File: config.mk
export PLATFORM = asap7
export DESIGN_NAME = serial_word_rx
export DESIGN_NICKNAME = d
export VERILOG_FILES = /design/src/rtl/p2_pkg.sv /design/src/rtl/rx_bit_counter.sv /design/src/rtl/serial_word_rx.sv
export SDC_FILE = /design/constraint.sdc
export NUM_CORES = 1
export LEC_CHECK = 0
export ABC_CLOCK_PERIOD_IN_PS = 330
export CORE_MARGIN = 1
export CORE_UTILIZATION = 30
export CORNER = TC
export DETAILED_ROUTE_END_ITERATION = 8
export DONT_BUFFER_PORTS = 1
export GPL_ROUTABILITY_DRIVEN = 1
export GPL_TIMING_DRIVEN = 0
export SYNTH_ARGS = -nofsm -noshare
export SYNTH_HDL_FRONTEND = slang
export SYNTH_HIERARCHICAL = 1
export SYNTH_MINIMUM_KEEP_SIZE = 0
export SYNTH_SLANG_ARGS = --single-unit
File: constraint.sdc
# times in ps, capacitances in fF
create_clock -name clk -period 330 [get_ports clk]
set_clock_uncertainty 10 [all_clocks]
set_input_delay 66 -clock clk [delete_from_list [all_inputs] [get_ports clk]]
set_output_delay 66 -clock clk [all_outputs]
set_load 0.5 [all_outputs]
File: src/rtl/p2_pkg.sv
// Shared types and constants for the serial word receiver.
package p2_pkg;
  typedef enum logic [1:0] {IDLE, SHIFT, PARITY, DONE} rx_state_t;
  localparam int WORD_W = 16;
endpackage

File: src/rtl/rx_bit_counter.sv
// Counts accepted bits within a frame; tc flags that the current bit is the last data bit.
module rx_bit_counter #(
  parameter int WIDTH = 16
) (
  input  logic clk,
  input  logic rst,
  input  logic clear,
  input  logic en,
  output logic tc
);
  localparam int CNT_W = (WIDTH > 1) ? $clog2(WIDTH) : 1;

  logic [CNT_W-1:0] count;

  always_ff @(posedge clk or negedge rst) begin
    if (!rst) begin
      count <= '0;
    end else if (clear) begin
      count <= '0;
    end else if (en) begin
      count <= count + CNT_W'(1);
    end
  end

  assign tc = (count == CNT_W'(WIDTH - 1));
endmodule

File: src/rtl/serial_word_rx.sv
// Serial-to-parallel word receiver with optional even parity, feeding a parallel-load
// holding register through data_out and a one-cycle load strobe.
module serial_word_rx
  import p2_pkg::*;
#(
  parameter int WIDTH     = WORD_W,
  parameter bit MSB_FIRST = 1'b1,
  parameter bit PARITY_EN = 1'b0
) (
  input  logic             clk,
  input  logic             rst,
  input  logic             start,
  input  logic             bit_en,
  input  logic             serial_in,
  output logic [WIDTH-1:0] data_out,
  output logic             load,
  output logic             busy,
  output logic             parity_err,
  output rx_state_t        state
);
  logic [WIDTH-1:0] shift;
  logic [WIDTH-1:0] shift_next;
  logic             cnt_clear;
  logic             cnt_en;
  logic             last_bit;

  // The counter stops at WIDTH-1 so it never wraps; the FSM leaves SHIFT on that bit.
  assign cnt_clear = (state == IDLE) && start;
  assign cnt_en    = (state == SHIFT) && bit_en && !last_bit;

  rx_bit_counter #(.WIDTH(WIDTH)) u_bit_counter (
    .clk   (clk),
    .rst   (rst),
    .clear (cnt_clear),
    .en    (cnt_en),
    .tc    (last_bit)
  );

  always_comb begin
    shift_next = shift;
    if (MSB_FIRST) begin
      shift_next = {shift[WIDTH-2:0], serial_in};
    end else begin
      shift_next = {serial_in, shift[WIDTH-1:1]};
    end
  end

  // Outputs are registered on the transition edge so load/busy line up with the DONE cycle.
  always_ff @(posedge clk or negedge rst) begin
    if (!rst) begin
      state      <= IDLE;
      shift      <= '0;
      data_out   <= '0;
      load       <= 1'b0;
      busy       <= 1'b0;
      parity_err <= 1'b0;
    end else begin
      load       <= 1'b0;
      parity_err <= 1'b0;
      case (state)
        IDLE: begin
          if (start) begin
            state <= SHIFT;
            busy  <= 1'b1;
          end
        end
        SHIFT: begin
          if (bit_en) begin
            shift <= shift_next;
            if (last_bit) begin
              if (PARITY_EN) begin
                state <= PARITY;
              end else begin
                state    <= DONE;
                data_out <= shift_next;
                load     <= 1'b1;
                busy     <= 1'b0;
              end
            end
          end
        end
        PARITY: begin
          if (bit_en) begin
            busy <= 1'b0;
            if ((^shift) ^ serial_in) begin
              parity_err <= 1'b1;
              state      <= IDLE;
            end else begin
              state    <= DONE;
              data_out <= shift;
              load     <= 1'b1;
            end
          end
        end
        DONE: begin
          state <= IDLE;
        end
        default: begin
          state <= IDLE;
        end
      endcase
    end
  end
endmodule

==> results.md, run 1 <==
* Status: finished with violations
* Failing checks: setup timing
* Core Region at 107 µm²
* Worst Hold Class: in -> reg
* I/O Pins at 26
* Max cap viols at 0
* Clock-pin transition on the worst setup and hold timing paths at 37 ps
* DR vias at 2014
* First-pass GRT wire length at 951 µm
* Avg Vias per Cell at 5.63
* CTS H-tree lvls at 2
* CP endpoint kind: flop
* CP Cell Sequence: XNOR2x2 -> XNOR2x1 -> XNOR2x1 -> XNOR2x1 -> XNOR2x1 -> BUFx3 -> AND2x4 -> BUFx6f -> OA22x2
* Power Dens Cells at 22200 mW/mm²
* Nets@finish at 286
* Placer congestion estimate at 0.520
* Port bufs at 0
* CP most frequent cell: XNOR2x1
* RSZ-0062 raised after global routing: yes
* Die area at 157 µm²
* Mean Syn Cell Area at 0.152 µm²
* CTS tree: done
* Worst slew pin tran at 175 ps
* Highest clock rate at 2960 MHz
* Starting Density at 0.309
* Final hold vios at 0
* Arrival time at the worst endpoint at 368 ps
* CP delay by family, top: XOR/XNOR gates
* Drt initial violations at 51
* R2R cell count at 9
* Seq/Total Area, Yosys at 0.468
* Clk sinks at 41
* Min Hold Slack at 4.10 ps
* Worst-Skew Late Latency at 55 ps
* HPWL after DPL at 405 µm
* Unique masters post-synth at 29
* Critical Path Fanout Max at 6
* Pre-antenna DRT Iters at 4
* Post-Syn Area at 33.2 µm²
* CP max-delay cell: DFFASRHQNx1
* DRT Wirelength at 569 µm
* Setup Viol. Count Final at 16
* PnR worst setup slack at -8.29 ps
* GRT overflow at 0
* Non-filler cells, final at 358
* Commonest non-fill, non-tap cells in the layout: DFFASRHQNx1, TIEHIx1, INVx1, AND3x1, AO21x1
* Peak supply drop at 6.69 mV
* Register Area at 15.5 µm²
* Vias in the first global route at 1966
* Layout fillers at 550
* CP bufs+invs at 2
* Die X at 12.5 µm
* Avg WL per Cell at 1.59 µm
* DIE HEIGHT at 12.5 µm
* Ys async rst share at 1.00
* Crit path kind: reg -> reg
* Layout cell share with drive strength beyond 1 at 0.305
* Clock tree buffer depth at 2
* Startpoint types: flop
* Area taken by multi-input logic gates at 15.4 µm²
* Pin count of the biggest net entering global routing at 42
* Req. time, crit path at 360 ps
* Gr usage total at 0.0482
* Crit share post-route at 1.03
* Cell count along the critical path at 9
* Yosys reg bits at 41
* Drt drc at 0
* Layout area overhead at 18.8%
* FP Rows at 38
* Leak pwr at 0.0294 µW
* Synth warnings at 33
* Slew Viols, Final at 0
* Final Critical Period at 338 ps
* Top FF cell, synth: DFFASRHQNx1
* Inserted Clock Buffers at 5
* DRT antenna net count at 0
* Headroom to the max-slew limit at 0.453
* DP Cell Count at 334
* Hold depth at 1
* CTS root buffer: BUFx2
* CP max stage delay at 81 ps
* Mapped Cells at 219
* ANT cells at 0
## cells by family (layout without fill, tap and decap cells)
logic type / Yosys count / after routing / share of synthesized area
flops: 41 / 41 / 0.468
xor+xnor: 17 / 17 / 0.0851
other cells: 2 / 41 / 0.00263
simple gates: 66 / 66 / 0.178
compound gates: 57 / 57 / 0.199
buf+inv: 36 / 60 / 0.0676
## cells in the mapped netlist (2+ instances only)
library cell	count	area, µm²
AND2x4	2	0.292
BUFx2	8	0.583
AOI21x1	16	1.87
BUFx6f	2	0.292
AND2x2	17	1.49
INVx1	24	1.05
OR2x2	16	1.40
AND3x1	19	1.66
DFFASRHQNx1	41	15.5
OAI22x1	15	2.19
XNOR2x1	6	1.05
OR3x1	3	0.262
NAND2x1	2	0.175
AO21x1	19	1.66
NOR2x1	5	0.437
XNOR2x2	9	1.44
TIEHIx1	2	0.0875
OAI21x1	2	0.233
## per-stage QoR
step	total power, µW	util	worst slack [ps]	TNS, ps	area (µm²)
finish	875	0.367	-8.29	-66.6	39.5
global route	909	0.367	-17.0	-234	39.5
CTS	873	0.367	-9.10	-79.5	39.4
detailed placement	705	0.346	-17.7	-161	37.1
global placement	701	0.346	-17.3	-154	37.1
floorplan	668	-	1.37	0	34.9
## registers in the layout, summed over array words and instances, names as in the netlist
register / cells
shift: 16
u_bit_counter/count: 4
state: 2
parity_err: 1
load: 1
data_out: 16
busy: 1
## per-layer routing
metal  global-route usage  up-vias  wire length (µm)
M7                      0        -                 0
M6                      0        0                 0
M5                 0.0197        0                26
M4                 0.0141       23                42
M3                  0.102       74               298
M2                 0.0990     1129               201
M1                      -      788                 -
## final cells by class
cell class	instances	share of cell area
Sequential cell	41	0.394
Tap cell	76	0.0561
Clock inverter	1	0.00185
Buffer	11	0.0318
Timing Repair Buffer	16	0.0388
Clock buffer	7	0.0155
Multi-Input combinational cell	140	0.389
Inverter	25	0.0281
Tie cell	41	0.0454
## report_power, final
| group | internal (µW) | leakage [µW] | switching (µW) |
|---|---|---|---|
| sequential | 244 | 0.00760 | 65.2 |
| combinational | 269 | 0.0211 | 220 |
| clock | 29.7 | 0.000725 | 47.4 |
## final timing paths
check                                               from                        to  slack (ps)
worst min-delay path                              bit_en      state[0]$_DFFE_PN0P_           4
min in group asynchronous                            rst   data_out[4]$_DFFE_PN0P_          29
worst max register to register      shift[9]$_DFFE_PN0P_   data_out[0]$_DFFE_PN0P_          -8
max in group asynchronous                            rst  data_out[14]$_DFFE_PN0P_         244
worst max-delay path                shift[9]$_DFFE_PN0P_   data_out[0]$_DFFE_PN0P_          -8
worst min register to register  data_out[10]$_DFFE_PN0P_  data_out[10]$_DFFE_PN0P_          44
## timing repair
item                                   in CTS  in global routing
endpoints found under the hold margin      43                  0
setup buffers                              11                  1
cloned                                      1                  0
setup endpoints to repair                  12                 18
gates resized for setup                     3                  0
hold buffers                                3                  0
pin swaps                                  11                  1
(Power assumes the default switching activity.)
==> run 2: changes to the inputs <==
--- a/config.mk
+++ b/config.mk
@@ -5,8 +5,9 @@
 export SDC_FILE = /design/constraint.sdc
 export NUM_CORES = 1
 export LEC_CHECK = 0
-export ABC_CLOCK_PERIOD_IN_PS = 330
-export CORE_MARGIN = 1
+export ABC_CLOCK_PERIOD_IN_PS = 280
+export CAP_MARGIN = 20
+export CORE_MARGIN = 2
 export CORE_UTILIZATION = 30
 export CORNER = TC
 export DETAILED_ROUTE_END_ITERATION = 8
==> constraint.sdc (replaced) <==
# times in ps, capacitances in fF
create_clock -name clk -period 280 [get_ports clk]
set_clock_uncertainty 10 [all_clocks]
set_input_delay 56 -clock clk [delete_from_list [all_inputs] [get_ports clk]]
set_output_delay 56 -clock clk [all_outputs]
set_load 0.5 [all_outputs]
==> run 2 against run 1 <==
Maximum frequency is 0.37% higher. Global-route usage is 1.3 points lower. Total power is 13% higher. First-iteration DRC count is 29% lower. The flow still finishes with violations (setup timing). Final cell count is 1.7% higher. Setup slack worse by 49 ps. Cell area is 1.4% higher. Highest routed layer unchanged. Die area is 34% higher. Clock power is 12% higher. Clock-buffer cell count is 2 lower. Sequential share of layout area is 0.54 points lower. Critical path depth stayed put.
==> results.md, run 2 (synthesis results as in run 1) <==
* Placer congestion estimate at 0.523 (+0.58%)
* Setup TNS at -988 ps (-921 ps)
* Core Util, Final at 0.374 (+0.00709)
* NetSw at 384 µW (+16%)
* Starting Density at 0.311 (+0.00160)
* Headroom to the max-slew limit at 0.416 (-0.0363)
* Crit path kind: reg -> reg
* RSZ-0062 raised after global routing: yes
* Slew Viols, Final at 0 (unchanged)
* Worst slew pin tran at 187 ps (+11.6 ps)
* Commonest non-fill, non-tap cells in the layout: DFFASRHQNx1, TIEHIx1, INVx1, AND3x1, AO21x1
* Reg power frac at 0.370 (+0.016)
* Inserted Clock Buffers at 5 (unchanged)
* Drt drc at 0 (unchanged)
* Power Dens Cells at 24600 mW/mm² (+11%)
* Avg Vias per Cell at 5.56 (-1.2%)
* Power Total at 986 µW (+13%)
* DRT antenna net count at 0 (unchanged)
* CP Cell Sequence: XNOR2x1 -> XNOR2x1 -> XNOR2x1 -> XNOR2x1 -> XNOR2x1 -> AOI21x1 -> BUFx6f -> BUFx6f -> OAI22x1
* Clock-pin transition on the worst setup and hold timing paths at 43 ps (+6 ps)
* Nets@finish at 292 (+2.1%)
* Req. time, crit path at 307 ps (-53 ps)
* Status: finished with violations
* Max cap viols at 0 (unchanged)
* Sw Share at 0.390 (+0.00992)
* CP most frequent cell: XNOR2x1
* FP Rows at 38 (unchanged)
* Leak pwr at 0.0304 µW (+3.3%)
* Clk sinks at 41 (unchanged)
* CP bufs+invs at 2 (unchanged)
* DIE HEIGHT at 14.5 µm (+16%)
* Comb power frac at 0.542 (-0.016)
* HPWL after DPL at 436 µm (+7.8%)
* CP delay by family, top: XOR/XNOR gates
* Failing checks: setup timing
* CP max stage delay at 85 ps (+4 ps)
* Pre-antenna DRT Iters at 4 (unchanged)
* Setup Viol. Count Final at 21 (+5)
* Drt initial violations at 36 (-29%)
* CP max-delay cell: DFFASRHQNx1
* Peak supply drop at 6.06 mV (-9.4%)
* Critical Path Fanout Max at 6 (unchanged)
* Worst Hold Class: in -> reg
* CTS root buffer: BUFx2
* Core Region at 107 µm² (-0.52%)
* Clock tree buffer depth at 2 (unchanged)
* Avg WL per Cell at 1.66 µm (+4.7%)
* Startpoint types: flop
* First-pass GRT wire length at 980 µm (+3.0%)
* GRT overflow at 0 (unchanged)
* DR vias at 2023 (+0.45%)
* Biggest regs: data_out (16), shift (16), u_bit_counter/count (4)
* Clock share of power at 0.087 (about the same)
* Die X at 14.5 µm (+16%)
* Die area at 211 µm² (+34%)
* Layout area overhead at 20.5%
* Worst-Skew Late Latency at 57 ps (+2 ps)
* CTS H-tree lvls at 2 (unchanged)
* Gr usage total at 0.0356 (-0.0125)
* PnR worst setup slack at -57.0 ps (-48.7 ps)
* DRT Wirelength at 606 µm (+6.5%)
* ANT cells at 0 (unchanged)
* Arrival time at the worst endpoint at 364 ps (-4 ps)
* Layout fillers at 541 (-1.6%)
* CTS tree: done
* Final hold vios at 0 (unchanged)
* CP endpoint kind: flop
* Crit share post-route at 1.20 (+0.179)
* Pin count of the biggest net entering global routing at 42 (unchanged)
* Internal power at 602 µW (+11%)
* Highest clock rate at 2970 MHz (+0.37%)
* I/O Pins at 26 (unchanged)
* Vias in the first global route at 1958 (-0.41%)
* Final Critical Period at 337 ps (-1.26 ps)
* Layout cell share with drive strength beyond 1 at 0.326 (+0.0214)
* Port bufs at 0 (unchanged)
run 2: changes by cell type in the layout (fill, tap and decap cells not counted), sizes merged:
| cell | change |
|---|---|
| INV | +2 |
| BUF | +4 |
run 2: final cells by class:
| cell class | count | area, µm² | area share |
|---|---|---|---|
| multi-input cells | 140 | 15.4 | 0.385 |
| plain buffers | 11 | 1.27 | 0.0317 |
| flip-flops and latches | 41 | 15.5 | 0.388 |
| repair buffers | 22 | 2.06 | 0.0513 |
| inverters | 25 | 1.12 | 0.0280 |
| clock inverters | 3 | 0.262 | 0.00655 |
| clock buffers | 5 | 0.365 | 0.00910 |
| tie cells | 41 | 1.79 | 0.0448 |
| well taps | 76 | 2.22 | 0.0554 |
run 2: worst paths after layout:
check / start / to / slack (ps) / cells past startpoint
setup / recovery: shift[8]$_DFFE_PN0P_ / data_out[10]$_DFFE_PN0P_ / -57 / 9
setup reg to reg: shift[8]$_DFFE_PN0P_ / data_out[10]$_DFFE_PN0P_ / -57 / 9
max in group asynchronous: rst / state[0]$_DFFE_PN0P_ / 203 / 1
min in group asynchronous: rst / data_out[4]$_DFFE_PN0P_ / 11 / 1
hold reg to reg: data_out[15]$_DFFE_PN0P_ / data_out[15]$_DFFE_PN0P_ / 42 / 1
hold / removal: start / state[0]$_DFFE_PN0P_ / 7 / 2
run 2: per-stage QoR:
stage | worst slack (ps) | hold slack, ps | instance area (µm²) | instances
3_3_place_gp | -66.6 | 25.9 | 37.3 | 334
4_1_cts | -57.5 | 0.315 | 39.4 | 358
6_report | -57.0 | 7.33 | 40.0 | 364
3_5_place_dp | -66.7 | 26.0 | 37.3 | 334
2_1_floorplan | -46.8 | 24.8 | 35.1 | 258
5_1_grt | -64.6 | 0.870 | 40.0 | 364
run 2: power by group through the flow:
| stage | clock network (µW) | registers [µW] | logic [µW] |
|---|---|---|---|
| after floorplan | 0 | 370 | 418 |
| after global placement | 0 | 381 | 448 |
| after detailed placement | 0 | 383 | 453 |
| after CTS | 89.1 | 367 | 528 |
| after global routing | 95.3 | 372 | 563 |
| final | 86.2 | 365 | 534 |
run 2: per-layer routing:
layer,vias to the layer above,global-route usage,routed length (µm)
M6,0,0,0
M7,-,0,0
M4,18,0.0113,36
M3,76,0.0761,320
M5,0,0.0165,26
M1,800,-,-
M2,1129,0.0691,222
run 2: what timing repair did:
item                                   CTS  global route
gates resized for setup                  1             4
setup endpoints to repair               26            22
hold buffers                             3             2
setup buffers                           13             3
endpoints found under the hold margin   45             2
gates cloned                             0             1
pin swaps                                8             3
